`config.mk`:
```
export PLATFORM = ihp-sg13g2
export DESIGN_NAME = powlib_burstpack_flat
export DESIGN_NICKNAME = d
export VERILOG_FILES = /design/src/rtl/powlib_burstpack_if.sv /design/src/rtl/powlib_burstpack.sv /design/src/flat_wrapper.sv
export SDC_FILE = /design/constraint.sdc
export NUM_CORES = 1
export LEC_CHECK = 0
export BUFFER_PORTS_ARGS = -buffer_cell sg13g2_buf_2
export CAP_MARGIN = 15
export CORE_ASPECT_RATIO = 0.75
export CORE_MARGIN = 25
export CORE_UTILIZATION = 58
export CTS_CLUSTER_SIZE = 7
export DETAILED_ROUTE_END_ITERATION = 16
export PLACE_DENSITY_LB_ADDON = 0.05
export SLEW_MARGIN = 10
export SYNTH_ARGS = -nofsm -noshare
export SYNTH_HDL_FRONTEND = slang
export SYNTH_SLANG_ARGS = --single-unit
```
`constraint.sdc`:
```
create_clock -name clk -period 3.17 [get_ports clk]
set_input_delay 0.1585 -clock clk [delete_from_list [all_inputs] [get_ports clk]]
set_output_delay 0.1585 -clock clk [all_outputs]
set_load 0.05 [all_outputs]
```
`src/rtl/powlib_burstpack_if.sv`:
```
// Handshake bundle for powlib_burstpack: FIFO-side input stream, flush request and framed output stream.
interface powlib_burstpack_if #(
    parameter int W = 16,
    parameter int B = 8
);
    localparam int WB = $clog2(B + 1);

    logic [W-1:0]  indata;
    logic          invld;
    logic          inrdy;
    logic          flush;
    logic [W-1:0]  outdata;
    logic          outvld;
    logic          outrdy;
    logic          outlast;
    logic [WB-1:0] outidx;

    modport slave (
        input  indata, invld, flush, outrdy,
        output inrdy, outdata, outvld, outlast, outidx
    );

    modport master (
        output indata, invld, flush, outrdy,
        input  inrdy, outdata, outvld, outlast, outidx
    );
endinterface

```
`src/rtl/powlib_burstpack.sv`:
```
// Burst framer behind a powlib FIFO read port: tags words with 1-based burst position and end-of-burst.
// Define POWLIB_BURSTPACK_CNT_EN to add the 16-bit completed-burst counter output bcnt.
module powlib_burstpack #(
    parameter int W  = 16,
    parameter int B  = 8,
    parameter int TO = 16
) (
    input  logic clk,
    input  logic rst,
    powlib_burstpack_if.slave bus
`ifdef POWLIB_BURSTPACK_CNT_EN
    ,
    output logic [15:0] bcnt
`endif
);
    localparam int WB = $clog2(B + 1);
    localparam int TW = $clog2(TO) + 1;

    logic [W-1:0]  hdata;
    logic [WB-1:0] hidx;
    logic          hvld;
    logic [TW-1:0] tcnt;

    logic [W-1:0]  outdata_q;
    logic [WB-1:0] outidx_q;
    logic          outlast_q;
    logic          outvld_q;

    logic ofree, inrdy, acc, tmo, hfull, last, mv;

    // The held word's last flag is only known once its successor arrives, the burst fills, it times out or a flush comes.
    assign ofree = ~outvld_q | bus.outrdy;
    assign inrdy = ~hvld | ofree;
    assign acc   = bus.invld & inrdy;
    assign tmo   = hvld & ~acc & (tcnt == TW'(TO - 1));
    assign hfull = (hidx == WB'(B));
    assign last  = hfull | tmo | bus.flush;
    assign mv    = hvld & ofree & (acc | last);

    assign bus.inrdy   = inrdy;
    assign bus.outdata = outdata_q;
    assign bus.outidx  = outidx_q;
    assign bus.outlast = outlast_q;
    assign bus.outvld  = outvld_q;

    // Hold stage: a new word restarts numbering when the word leaving alongside it closed its burst.
    always_ff @(posedge clk or posedge rst) begin
        if (rst) begin
            hdata <= '0;
            hidx  <= '0;
            hvld  <= 1'b0;
        end else if (acc) begin
            hdata <= bus.indata;
            hidx  <= (hvld & ~(mv & last)) ? hidx + WB'(1) : WB'(1);
            hvld  <= 1'b1;
        end else if (mv) begin
            hvld  <= 1'b0;
        end
    end

    // Idle counter saturates so a timed-out word stays releasable while the output is stalled.
    always_ff @(posedge clk or posedge rst) begin
        if (rst) begin
            tcnt <= '0;
        end else if (acc) begin
            tcnt <= '0;
        end else if (hvld && (tcnt != TW'(TO - 1))) begin
            tcnt <= tcnt + TW'(1);
        end
    end

    always_ff @(posedge clk or posedge rst) begin
        if (rst) begin
            outdata_q <= '0;
            outidx_q  <= '0;
            outlast_q <= 1'b0;
            outvld_q  <= 1'b0;
        end else if (mv) begin
            outdata_q <= hdata;
            outidx_q  <= hidx;
            outlast_q <= last;
            outvld_q  <= 1'b1;
        end else if (outvld_q && bus.outrdy) begin
            outvld_q  <= 1'b0;
        end
    end

`ifdef POWLIB_BURSTPACK_CNT_EN
    always_ff @(posedge clk or posedge rst) begin
        if (rst) begin
            bcnt <= '0;
        end else if (outvld_q && bus.outrdy && outlast_q) begin
            bcnt <= bcnt + 16'd1;
        end
    end
`endif
endmodule

```
`src/flat_wrapper.sv`:
```
// flat-port wrapper written by rule: the top's interface ports become plain ports
module powlib_burstpack_flat 
#(
    parameter int W  = 16,
    parameter int B  = 8,
    parameter int TO = 16
)
  (clk, rst, bus_indata, bus_invld, bus_flush, bus_outrdy, bus_inrdy, bus_outdata, bus_outvld, bus_outlast, bus_outidx);
  powlib_burstpack_if #(.W(W), .B(B)) bus_i ();
  input  logic clk;
  input  logic rst;
  input wire logic [$bits(bus_i.indata)-1:0] bus_indata;
  input wire logic [$bits(bus_i.invld)-1:0] bus_invld;
  input wire logic [$bits(bus_i.flush)-1:0] bus_flush;
  input wire logic [$bits(bus_i.outrdy)-1:0] bus_outrdy;
  output wire logic [$bits(bus_i.inrdy)-1:0] bus_inrdy;
  output wire logic [$bits(bus_i.outdata)-1:0] bus_outdata;
  output wire logic [$bits(bus_i.outvld)-1:0] bus_outvld;
  output wire logic [$bits(bus_i.outlast)-1:0] bus_outlast;
  output wire logic [$bits(bus_i.outidx)-1:0] bus_outidx;
  assign bus_i.indata = bus_indata;
  assign bus_i.invld = bus_invld;
  assign bus_i.flush = bus_flush;
  assign bus_i.outrdy = bus_outrdy;
  assign bus_inrdy = bus_i.inrdy;
  assign bus_outdata = bus_i.outdata;
  assign bus_outvld = bus_i.outvld;
  assign bus_outlast = bus_i.outlast;
  assign bus_outidx = bus_i.outidx;
  powlib_burstpack #(.W(W), .B(B), .TO(TO)) u_core (.clk(clk), .rst(rst), .bus(bus_i));
endmodule
```
# After elaboration in Yosys (flattened, before gate mapping)

Cells that the tools add are included.

Register bits after elaboration: 48

Muxes and demuxes: 7
Equal/unequal tests: 3
$add $sub $neg: 2
Bitwise operators: 16
Reductions and logical operators: 5

Operators by type and width:

| operator                                             | count |
|---|---|
| 2-to-1 mux 5 bit                                     | 2 |
| AND 1 bit                                            | 7 |
| nonzero test 2 bit                                   | 3 |
| adder 5 x 1 -> 5 bit (second input constant)         | 1 |
| equality test 5 x 4 -> 1 bit (second input constant) | 1 |
| != test 5 x 4 -> 1 bit (second input constant)       | 1 |
| bitwise OR 1 bit                                     | 5 |
| adder 4 x 1 -> 4 bit (second input constant)         | 1 |
| equality test 4 bit (second input constant)          | 1 |
| 2-to-1 mux 1 bit                                     | 4 |
| 2-to-1 mux 4 bit                                     | 1 |
| inverter 1 bit                                       | 4 |
| logical AND 1 bit                                    | 2 |

# Longest topological paths before layout

Gate-level depths: netlist (run 1).

Depth after elaboration: 15
Depth in mapped cells: 6
Mapped depth without buffers: 4

# Least setup slack after synthesis (run 1)

Ideal clock, no wire load.

Path kind: reg2reg
Start: reg u_core.outvld_q (netlist: u_core.bus.outvld)
End: reg u_core.hdata[0]
Required time: 3.048 ns
Cell stages (with the launch flop): 7
Path buffers: 3
Slack: 2.085 ns
Arrival: 0.963 ns
Cells stage by stage: dfrbpq_1 -> nand3b_1 -> buf_4 -> and2_1 -> buf_4 -> buf_8 -> mux2_1

Cells in the longest elaborated chain, start to end: 4

RTL lines:

| element                | RTL line               | source |
|---|---|---|
| from (decl)            | powlib_burstpack.sv:27 | `logic outvld_q;` |
| from (signal assigned) | powlib_burstpack.sv:77 | `outvld_q <= 1'b0;` |
| from (signal assigned) | powlib_burstpack.sv:82 | `outvld_q <= 1'b1;` |
| from (signal assigned) | powlib_burstpack.sv:84 | `outvld_q <= 1'b0;` |
| inverter 1 bit         | powlib_burstpack.sv:32 | `assign ofree = ~outvld_q \| bus.outrdy;` |
| bitwise OR 1 bit       | powlib_burstpack.sv:32 |  |
| bitwise OR 1 bit       | powlib_burstpack.sv:33 | `assign inrdy = ~hvld \| ofree;` |
| net bus_inrdy          | flat_wrapper.sv:16     | `output wire logic [$bits(bus_i.inrdy)-1:0] bus_inrdy;` |
| AND 1 bit              | powlib_burstpack.sv:34 | `assign acc = bus.invld & inrdy;` |
| to (signal assigned)   | powlib_burstpack.sv:53 | `hdata <= bus.indata;` |
| to (decl)              | powlib_burstpack.sv:19 | `logic [W-1:0] hdata;` |

The timed path passes the listed nets, and every way through them passes these cells.
A chain may end at the register's enable or synchronous reset.

# Worst setup path after layout (run 1)

Start: reg u_core.tcnt[1]
End: reg u_core.outdata_q[2] (netlist: u_core.bus.outdata[2])

Cells in the longest elaborated chain, start to end: 6

RTL lines:

| element                       | RTL line               | source |
|---|---|---|
| from (decl)                   | powlib_burstpack.sv:22 | `logic [TW-1:0] tcnt;` |
| from (signal assigned)        | powlib_burstpack.sv:68 | `tcnt <= tcnt + TW'(1);` |
| equality test 5 x 4 -> 1 bit  | powlib_burstpack.sv:35 | `assign tmo = hvld & ~acc & (tcnt == TW'(TO - 1));` |
| AND 1 bit                     | powlib_burstpack.sv:35 |  |
| bitwise OR 1 bit (2 in a row) | powlib_burstpack.sv:37 | `assign last = hfull \| tmo \| bus.flush;` |
| bitwise OR 1 bit              | powlib_burstpack.sv:38 | `assign mv = hvld & ofree & (acc \| last);` |
| AND 1 bit                     | powlib_burstpack.sv:38 |  |
| to (signal assigned)          | powlib_burstpack.sv:79 | `outdata_q <= hdata;` |
| to (decl)                     | powlib_burstpack.sv:24 | `logic [W-1:0] outdata_q;` |

Every way passes these cells.

==> results of run 1 <==
[metrics by stage]
stage | utilization (%) | setup slack [ns] | cell area, sq um | std cells | hold WS (ns)
floorplan | - | 1.965 | 3685 | 152 | 0.2421
global placement | 69.01 | 1.899 | 4044 | 200 | 0.2855
detailed placement | 69.01 | 1.818 | 4044 | 200 | 0.2889
CTS | 71.24 | 1.815 | 4175 | 209 | 0.1090
global route | 71.24 | 1.724 | 4175 | 209 | 0.09240
finish | 71.24 | 1.826 | 4175 | 209 | 0.1195
[cells in the final DEF (no fill, tap or decap), types with 3 or more instances in the layout]
master,count
sg13g2_dfrbpq_1,48
sg13g2_mux2_1,37
sg13g2_or2_1,3
sg13g2_and2_1,5
sg13g2_buf_2,43
sg13g2_nor2_1,5
sg13g2_nor3_1,3
sg13g2_inv_1,7
sg13g2_nand2b_1,3
sg13g2_buf_4,9
sg13g2_nand2_1,8
sg13g2_o21ai_1,8
sg13g2_a21oi_1,3
sg13g2_buf_1,12
[sequential cells by signal, summed over array words and instances, names as in the netlist]
| signal | count |
|---|---|
| u_core.bus.outdata | 16 |
| u_core.hvld | 1 |
| u_core.bus.outvld | 1 |
| u_core.hdata | 16 |
| u_core.bus.outlast | 1 |
| u_core.bus.outidx | 4 |
| u_core.hidx | 4 |
| u_core.tcnt | 5 |
[power groups by stage]
stage	Sequential, mW	Combinational (mW)	Clock [mW]
after detailed placement	1.07	0.396	0
after floorplan	1.20	0.152	0
after CTS	1.07	0.397	0.231
final	1.07	0.389	0.226
after global routing	1.08	0.415	0.257
after global placement	1.07	0.390	0
[area by class of cell]
| cell class | instances | area, sq um |
|---|---|---|
| multi-input cells | 90 | 1178 |
| repair buffers | 55 | 477.2 |
| fillers | 260 | 1686 |
| clock buffers | 9 | 130.6 |
| inverters | 7 | 38.10 |
| flip-flops and latches | 48 | 2351 |
[cells by family (layout without fill, tap and decap cells)]
| family | after synthesis | count (layout) | synth area share, % |
|---|---|---|---|
| and+or+nand+nor | 37 | 37 | 9.207 |
| buffers and inverters | 14 | 71 | 4.234 |
| muxes | 37 | 37 | 18.22 |
| AOI/OAI and AO/OA | 16 | 16 | 4.529 |
| DFF | 48 | 48 | 63.81 |
[layer usage]
metal / vias to the layer above / GRT usage (%)
Metal1: 680 / -
Metal2: 588 / 12.75
Metal3: 17 / 8.931
Metal4: 0 / 0.1099
Metal5: - / 0
[path summary, 6_finish.rpt]
path / startpoint / to / slack (ns)
max: u_core.tcnt[1]$_DFFE_PP0P_ / u_core.bus.outdata[2]$_DFFE_PP0P_ / 1.83
min: bus_indata[6] / u_core.hdata[6]$_DFFE_PP0P_ / 0.12
max reg2reg: u_core.tcnt[1]$_DFFE_PP0P_ / u_core.bus.outdata[2]$_DFFE_PP0P_ / 1.83
min reg2reg: u_core.tcnt[4]$_DFFE_PP0P_ / u_core.tcnt[4]$_DFFE_PP0P_ / 0.31
max in group asynchronous: rst / u_core.hdata[3]$_DFFE_PP0P_ / 2.36
min in group asynchronous: rst / u_core.bus.outvld$_DFFE_PP0P_ / 0.26
[worst max-delay path: stages (launching register included)]
cell             delay (ns)
sg13g2_dfrbpq_1        0.21
sg13g2_nand2_1         0.12
sg13g2_or2_1           0.19
sg13g2_a21oi_2         0.15
sg13g2_buf_1           0.19
sg13g2_buf_1           0.19
sg13g2_mux2_1          0.19
==> load_flow_metrics.sql, run 1 <==
INSERT INTO impl_metrics (metric_group, metric, value, unit) VALUES
('placed_design', 'gpl.final_weighted_congestion', '0.5221', ''),
('yosys', 'synth_warnings', '1', ''),
('worst_setup_path', 'worstPathArrival', '1.46', 'ns'),
('route', 'avgViaCountPerCell', '6.148', ''),
('pwr', 'seqPwrFrac', '63.4', '%'),
('global_route', 'number_of_global_route_vias_before_repair', '1418', ''),
('pwr', 'post-layout-total-power', '1.681', 'mW'),
('pwr', 'ir_drop', '2358', 'uV'),
('sta', 'drv_fanout', '0', ''),
('floorplanning', 'initial_utilization', '62.88', '%'),
('finish', 'finish.net_count', '232', ''),
('sta', 'worst_case_clock_skew', '0.005339', 'ns'),
('pwr', 'power.density', '402.6', 'nW/um^2'),
('pwr', 'total_leakage_power', '131.2', 'nW'),
('pwr', 'net-switching-power', '424.4', 'uW'),
('worst_setup_path', 'worst-path-max-fanout', '5', ''),
('route', 'routed_wirelength', '6161', 'um'),
('clock_tree', 'cts.htree.levels', '3', ''),
('route', 'detail_route.wl_per_cell', '29.48', 'um'),
('status', 'run_status', 'finished clean', ''),
('pwr', 'power.internal', '1.256', 'mW'),
('yosys', 'synthDominantCellAreaShare', '63.81', '%'),
('floorplanning', 'die_area', '16910', 'sq um'),
('worst_setup_path', 'critPathKind', 'register to register', ''),
('route', 'wirelength_metal2', '3146', 'um'),
('route', 'vias', '1285', ''),
('route', 'detailedRoute.firstPassIterationCount', '4', ''),
('route', 'wl_metal4', '88', 'um'),
('sta', 'finalMaxSlewViolations', '0', ''),
('global_route', 'antenna_found_initial', '0', ''),
('sta', 'slew_headroom', '90.25', '%'),
('yosys', 'synthTopCellsByArea', 'sg13g2_dfrbpq_1 (64%), sg13g2_mux2_1 (18%), sg13g2_o21ai_1 (2.0%), sg13g2_buf_8 (1.9%), sg13g2_nand2_1 (1.6%)', ''),
('worst_setup_path', 'critical_path.startpoint_type', 'register', ''),
('worst_setup_path', 'cp_endpoint_kind', 'register', ''),
('placed_design', 'hpwl', '4951', 'um'),
('route', 'first_drt_iteration_drcs', '79', ''),
('route', 'highest_layer', 'Metal4', ''),
('yosys', 'yosysMostFrequentCell', 'sg13g2_dfrbpq_1', ''),
('yosys', 'synth_common_cells', 'sg13g2_dfrbpq_1 (48), sg13g2_mux2_1 (37), sg13g2_nand2_1 (8), sg13g2_o21ai_1 (8), sg13g2_inv_1 (7)', ''),
('clock_tree', 'post_cts.resized_instances', '0', ''),
('flow_run', 'drv_cap', '0', ''),
('yosys', 'yosys_most_used_dff', 'sg13g2_dfrbpq_1', ''),
('clock_tree', 'clkLatencyLatePin', '0.23', 'ns'),
('clock_tree', 'cts_setup_buffers', '0', ''),
('sta', 'worstMarginPinSlew', '0.2446', 'ns'),
('route', 'metal3RoutedLength', '2926', 'um'),
('sta', 'rsz0062_at_grt', 'false', ''),
('floorplanning', 'placementRows', '17', ''),
('pwr', 'combPwrFrac', '23.1', '%'),
('route', 'post-route-drc-count', '0', ''),
('clock_tree', 'clock_sink_count', '48', ''),
('floorplanning', 'die_w', '142.0', 'um'),
('worst_hold_path', 'worst_hold_path_type', 'input port to register', ''),
('yosys', 'top_cell_type_by_total_area_after_synthesis', 'sg13g2_dfrbpq_1', ''),
('global_route', 'overflow', '0', ''),
('sta', 'max_freq', '744.2', 'MHz'),
('route', 'ant_nets', '0', ''),
('pwr', 'swShare', '25.25', '%'),
('finish', 'synthToLayoutAreaGrowth', '13.29', '%'),
('yosys', 'syn-mean-instance-area', '24.24', 'sq um'),
('sta', 'period_needed', '1.344', 'ns'),
('yosys', 'post_synth_instance_area', '3685', 'sq um'),
('global_route', 'grt_start_max_net_pins', '9', ''),
('worst_setup_path', 'worstPathRequired', '3.28', 'ns'),
('yosys', 'syn_nets', '173', ''),
('sta', 'layout_worst_path_cycle_share', '42.39', '%'),
('worst_setup_path', 'reg2regPathDepth', '6', ''),
('clock_tree', 'cts-hold-fix-buffers', '0', ''),
('clock_tree', 'numCtsBuffers', '9', ''),
('clock_tree', 'clk_path_buf_depth', '2', ''),
('worst_hold_path', 'hold_depth', '2', '');
(Power assumes the default switching activity.)
==> run 2: changes to the inputs <==
--- a/config.mk
+++ b/config.mk
@@ -9,7 +9,7 @@
 export CAP_MARGIN = 15
 export CORE_ASPECT_RATIO = 0.75
 export CORE_MARGIN = 25
-export CORE_UTILIZATION = 58
+export CORE_UTILIZATION = 54
 export CTS_CLUSTER_SIZE = 7
 export DETAILED_ROUTE_END_ITERATION = 16
 export PLACE_DENSITY_LB_ADDON = 0.05
==> constraint.sdc (replaced) <==
create_clock -name clk -period 1.3 [get_ports clk]
set_input_delay 0.065 -clock clk [delete_from_list [all_inputs] [get_ports clk]]
set_output_delay 0.065 -clock clk [all_outputs]
set_load 0.05 [all_outputs]
==> run 2 against run 1 <==
Against the previous run:
- wire length increased by 0.81%
- count of clock-buffer cells in the layout unchanged
- clock power increased by 140%
- clock skew increased by 0.00058 ns
- critical path type unchanged
- via count increased by 0.86%
- die area increased by 4.5%
- first-iteration DRC count decreased by 30%
- sequential cell count unchanged
- register-to-register slack got worse by 1.7 ns
- critical path depth decreased by 1
- sequential share of layout area decreased by 1.1 points
==> load_flow_metrics.sql, run 2 (same netlist as run 1, synthesis figures left out) <==
INSERT INTO impl_metrics (metric_group, metric, value, unit) VALUES
('finish', 'final_cell_count_no_fill', '214', ''),
('global_route', 'grt_first_pass_wirelength', '9806', 'um'),
('floorplanning', 'initial_utilization', '57.28', '%'),
('worst_setup_path', 'worstPathArrival', '1.27', 'ns'),
('sta', 'worst_hold_slack', '0.02711', 'ns'),
('clock_tree', 'post_cts.resized_instances', '0', ''),
('worst_setup_path', 'critical_path.cell_chain', 'nor2b_1 > a21oi_2 > a21oi_2 > buf_8 > mux2_1', ''),
('worst_setup_path', 'cp_endpoint_kind', 'register', ''),
('placed_design', 'place_area', '4130', 'sq um'),
('clock_tree', 'clk_path_buf_depth', '2', ''),
('pwr', 'post-layout-total-power', '4.112', 'mW'),
('sta', 'worst_slack_setup_final', '0.1373', 'ns'),
('global_route', 'antenna_found_initial', '0', ''),
('sta', 'drv_fanout', '0', ''),
('route', 'vias', '1296', ''),
('worst_hold_path', 'hold_depth', '2', ''),
('finish', 'filler_cell_count', '297', ''),
('worst_setup_path', 'reg2regPathDepth', '5', ''),
('floorplanning', 'taps', '0', ''),
('clock_tree', 'cts.htree.levels', '3', ''),
('placed_design', 'io_buffer_count', '43', ''),
('sta', 'timing_hold_violations_final', '0', ''),
('global_route', 'grt_use_total', '5.120', '%'),
('placed_design', 'gpl.final_weighted_congestion', '0.4831', ''),
('worst_setup_path', 'critPathKind', 'register to register', ''),
('route', 'post-route-drc-count', '0', ''),
('sta', 'max_freq', '860.1', 'MHz'),
('pwr', 'swShare', '24.98', '%'),
('floorplanning', 'core', '6434', 'sq um'),
('floorplanning', 'io_pins', '44', ''),
('pwr', 'seqPwrFrac', '63.1', '%'),
('clock_tree', 'cts_tree', 'done', ''),
('route', 'detailedRoute.firstPassIterationCount', '4', ''),
('flow_run', 'drv_cap', '0', ''),
('worst_setup_path', 'crit_family', 'compound AO/OA/AOI/OAI gates', ''),
('worst_setup_path', 'critical_path_cell_count', '5', ''),
('sta', 'tns', '0', 'ns'),
('clock_tree', 'cts.root.buffer_cell', 'sg13g2_buf_4', ''),
('route', 'detail_route.wl_per_cell', '29.02', 'um'),
('worst_setup_path', 'worst-path-max-fanout', '8', ''),
('floorplanning', 'die_w', '145.4', 'um'),
('floorplanning', 'die_area', '17670', 'sq um'),
('sta', 'final_setup_viols', '0', ''),
('pwr', 'power.density', '965.1', 'nW/um^2'),
('status', 'run_status', 'finished clean', ''),
('worst_hold_path', 'worst_hold_path_type', 'input port to register', ''),
('clock_tree', 'clock_sink_count', '48', ''),
('global_route', 'grt_start_max_net_pins', '9', ''),
('finish', 'n_antenna_cell', '0', ''),
('pwr', 'power.internal', '3.084', 'mW'),
('clock_tree', 'cts_setup_buffers', '0', ''),
('route', 'first_drt_iteration_drcs', '55', ''),
('finish', 'final_util', '66.22', '%'),
('pwr', 'combPwrFrac', '23.6', '%'),
('placed_design', 'dp.cells', '205', ''),
('global_route', 'overflow', '0', ''),
('clock_tree', 'clk_transition_reported_paths', '0.05', 'ns'),
('finish', 'final_cell_mix', 'sg13g2_dfrbpq_1 (48), sg13g2_buf_2 (44), sg13g2_mux2_1 (37), sg13g2_buf_1 (12), sg13g2_buf_4 (11)', ''),
('sta', 'worstMarginPinSlew', '0.2533', 'ns'),
('worst_setup_path', 'cpMostUsedCell', 'sg13g2_a21oi_2', ''),
('sta', 'layout_worst_path_cycle_share', '89.44', '%'),
('worst_setup_path', 'stage_delay_of_the_slowest_cell_on_the_critical_path', '0.23', 'ns'),
('global_route', 'number_of_global_route_vias_before_repair', '1457', ''),
('sta', 'worst_case_clock_skew', '0.005917', 'ns'),
('worst_setup_path', 'critPathSlowestCell', 'sg13g2_a21oi_2', ''),
('clock_tree', 'clkLatencyLatePin', '0.23', 'ns'),
('clock_tree', 'cts-hold-fix-buffers', '0', ''),
('pwr', 'net-switching-power', '1.027', 'mW'),
('pwr', 'power.share.clock', '13.3', '%'),
('pwr', 'total_leakage_power', '165.5', 'nW'),
('sta', 'period_needed', '1.163', 'ns'),
('route', 'avgViaCountPerCell', '6.056', ''),
('placed_design', 'preCtsSetupSlack', '0.1444', 'ns'),
('route', 'ant_nets', '0', ''),
('placed_design', 'hpwl', '4949', 'um'),
('sta', 'rsz0062_at_grt', 'false', ''),
('worst_setup_path', 'worstPathRequired', '1.41', 'ns'),
('route', 'routed_wirelength', '6211', 'um'),
('finish', 'cell_area_after_layout', '4260', 'sq um'),
('floorplanning', 'placementRows', '18', ''),
('worst_setup_path', 'critical_path.startpoint_type', 'register', ''),
('finish', 'final_common_cell', 'sg13g2_dfrbpq_1', ''),
('sta', 'slew_headroom', '89.90', '%'),
('pwr', 'ir_drop', '6039', 'uV'),
('finish', 'finish.net_count', '237', ''),
('worst_setup_path', 'timing.critical_path.buf_inv', '1', ''),
('finish', 'synthToLayoutAreaGrowth', '15.61', '%'),
('finish', 'post_route_cells_drive_above_1_share', '28.04', '%'),
('floorplanning', 'fp.dieH', '121.5', 'um'),
('clock_tree', 'numCtsBuffers', '9', ''),
('sta', 'finalMaxSlewViolations', '0', '');
-- run 2: layout make-up --
cell class                 count  area, sq um  area share (%)
clock buffer                   9        130.6           3.066
multi-input combinational     90         1178           27.64
inverter                       7        38.10          0.8944
sequential                    48         2351           55.20
timing repair buffer          60        562.5           13.20
-- run 2: layer usage --
metal | vias up | track usage, % | wire length (um)
Metal1 | 691 | - | -
Metal2 | 597 | 12.38 | 3255
Metal3 | 8 | 8.606 | 2938
Metal4 | 0 | 0 | 18
Metal5 | - | 0 | 0
-- run 2: power by group through the flow --
stage          logic [mW]  clock network (mW)  registers, mW
3_3_place_gp        0.975                   0           2.61
4_1_cts             0.991               0.568           2.60
2_1_floorplan       0.371                   0           2.93
5_1_grt              1.04               0.620           2.62
3_5_place_dp        0.985                   0           2.62
6_report            0.970               0.547           2.59
-- run 2: path summary, 6_finish.rpt --
check                                                from  slack [ns]                           endpoint
setup / recovery               u_core.hidx[3]$_DFFE_PP0P_        0.14  u_core.bus.outdata[7]$_DFFE_PP0P_
hold / removal                             bus_indata[15]        0.03       u_core.hdata[15]$_DFFE_PP0P_
setup reg to reg               u_core.hidx[3]$_DFFE_PP0P_        0.14  u_core.bus.outdata[7]$_DFFE_PP0P_
hold reg to reg            u_core.bus.outlast$_DFFE_PP0P_        0.30     u_core.bus.outlast$_DFFE_PP0P_
max in group asynchronous                             rst        0.69  u_core.bus.outdata[4]$_DFFE_PP0P_
min in group asynchronous                             rst        0.15        u_core.hdata[9]$_DFFE_PP0P_
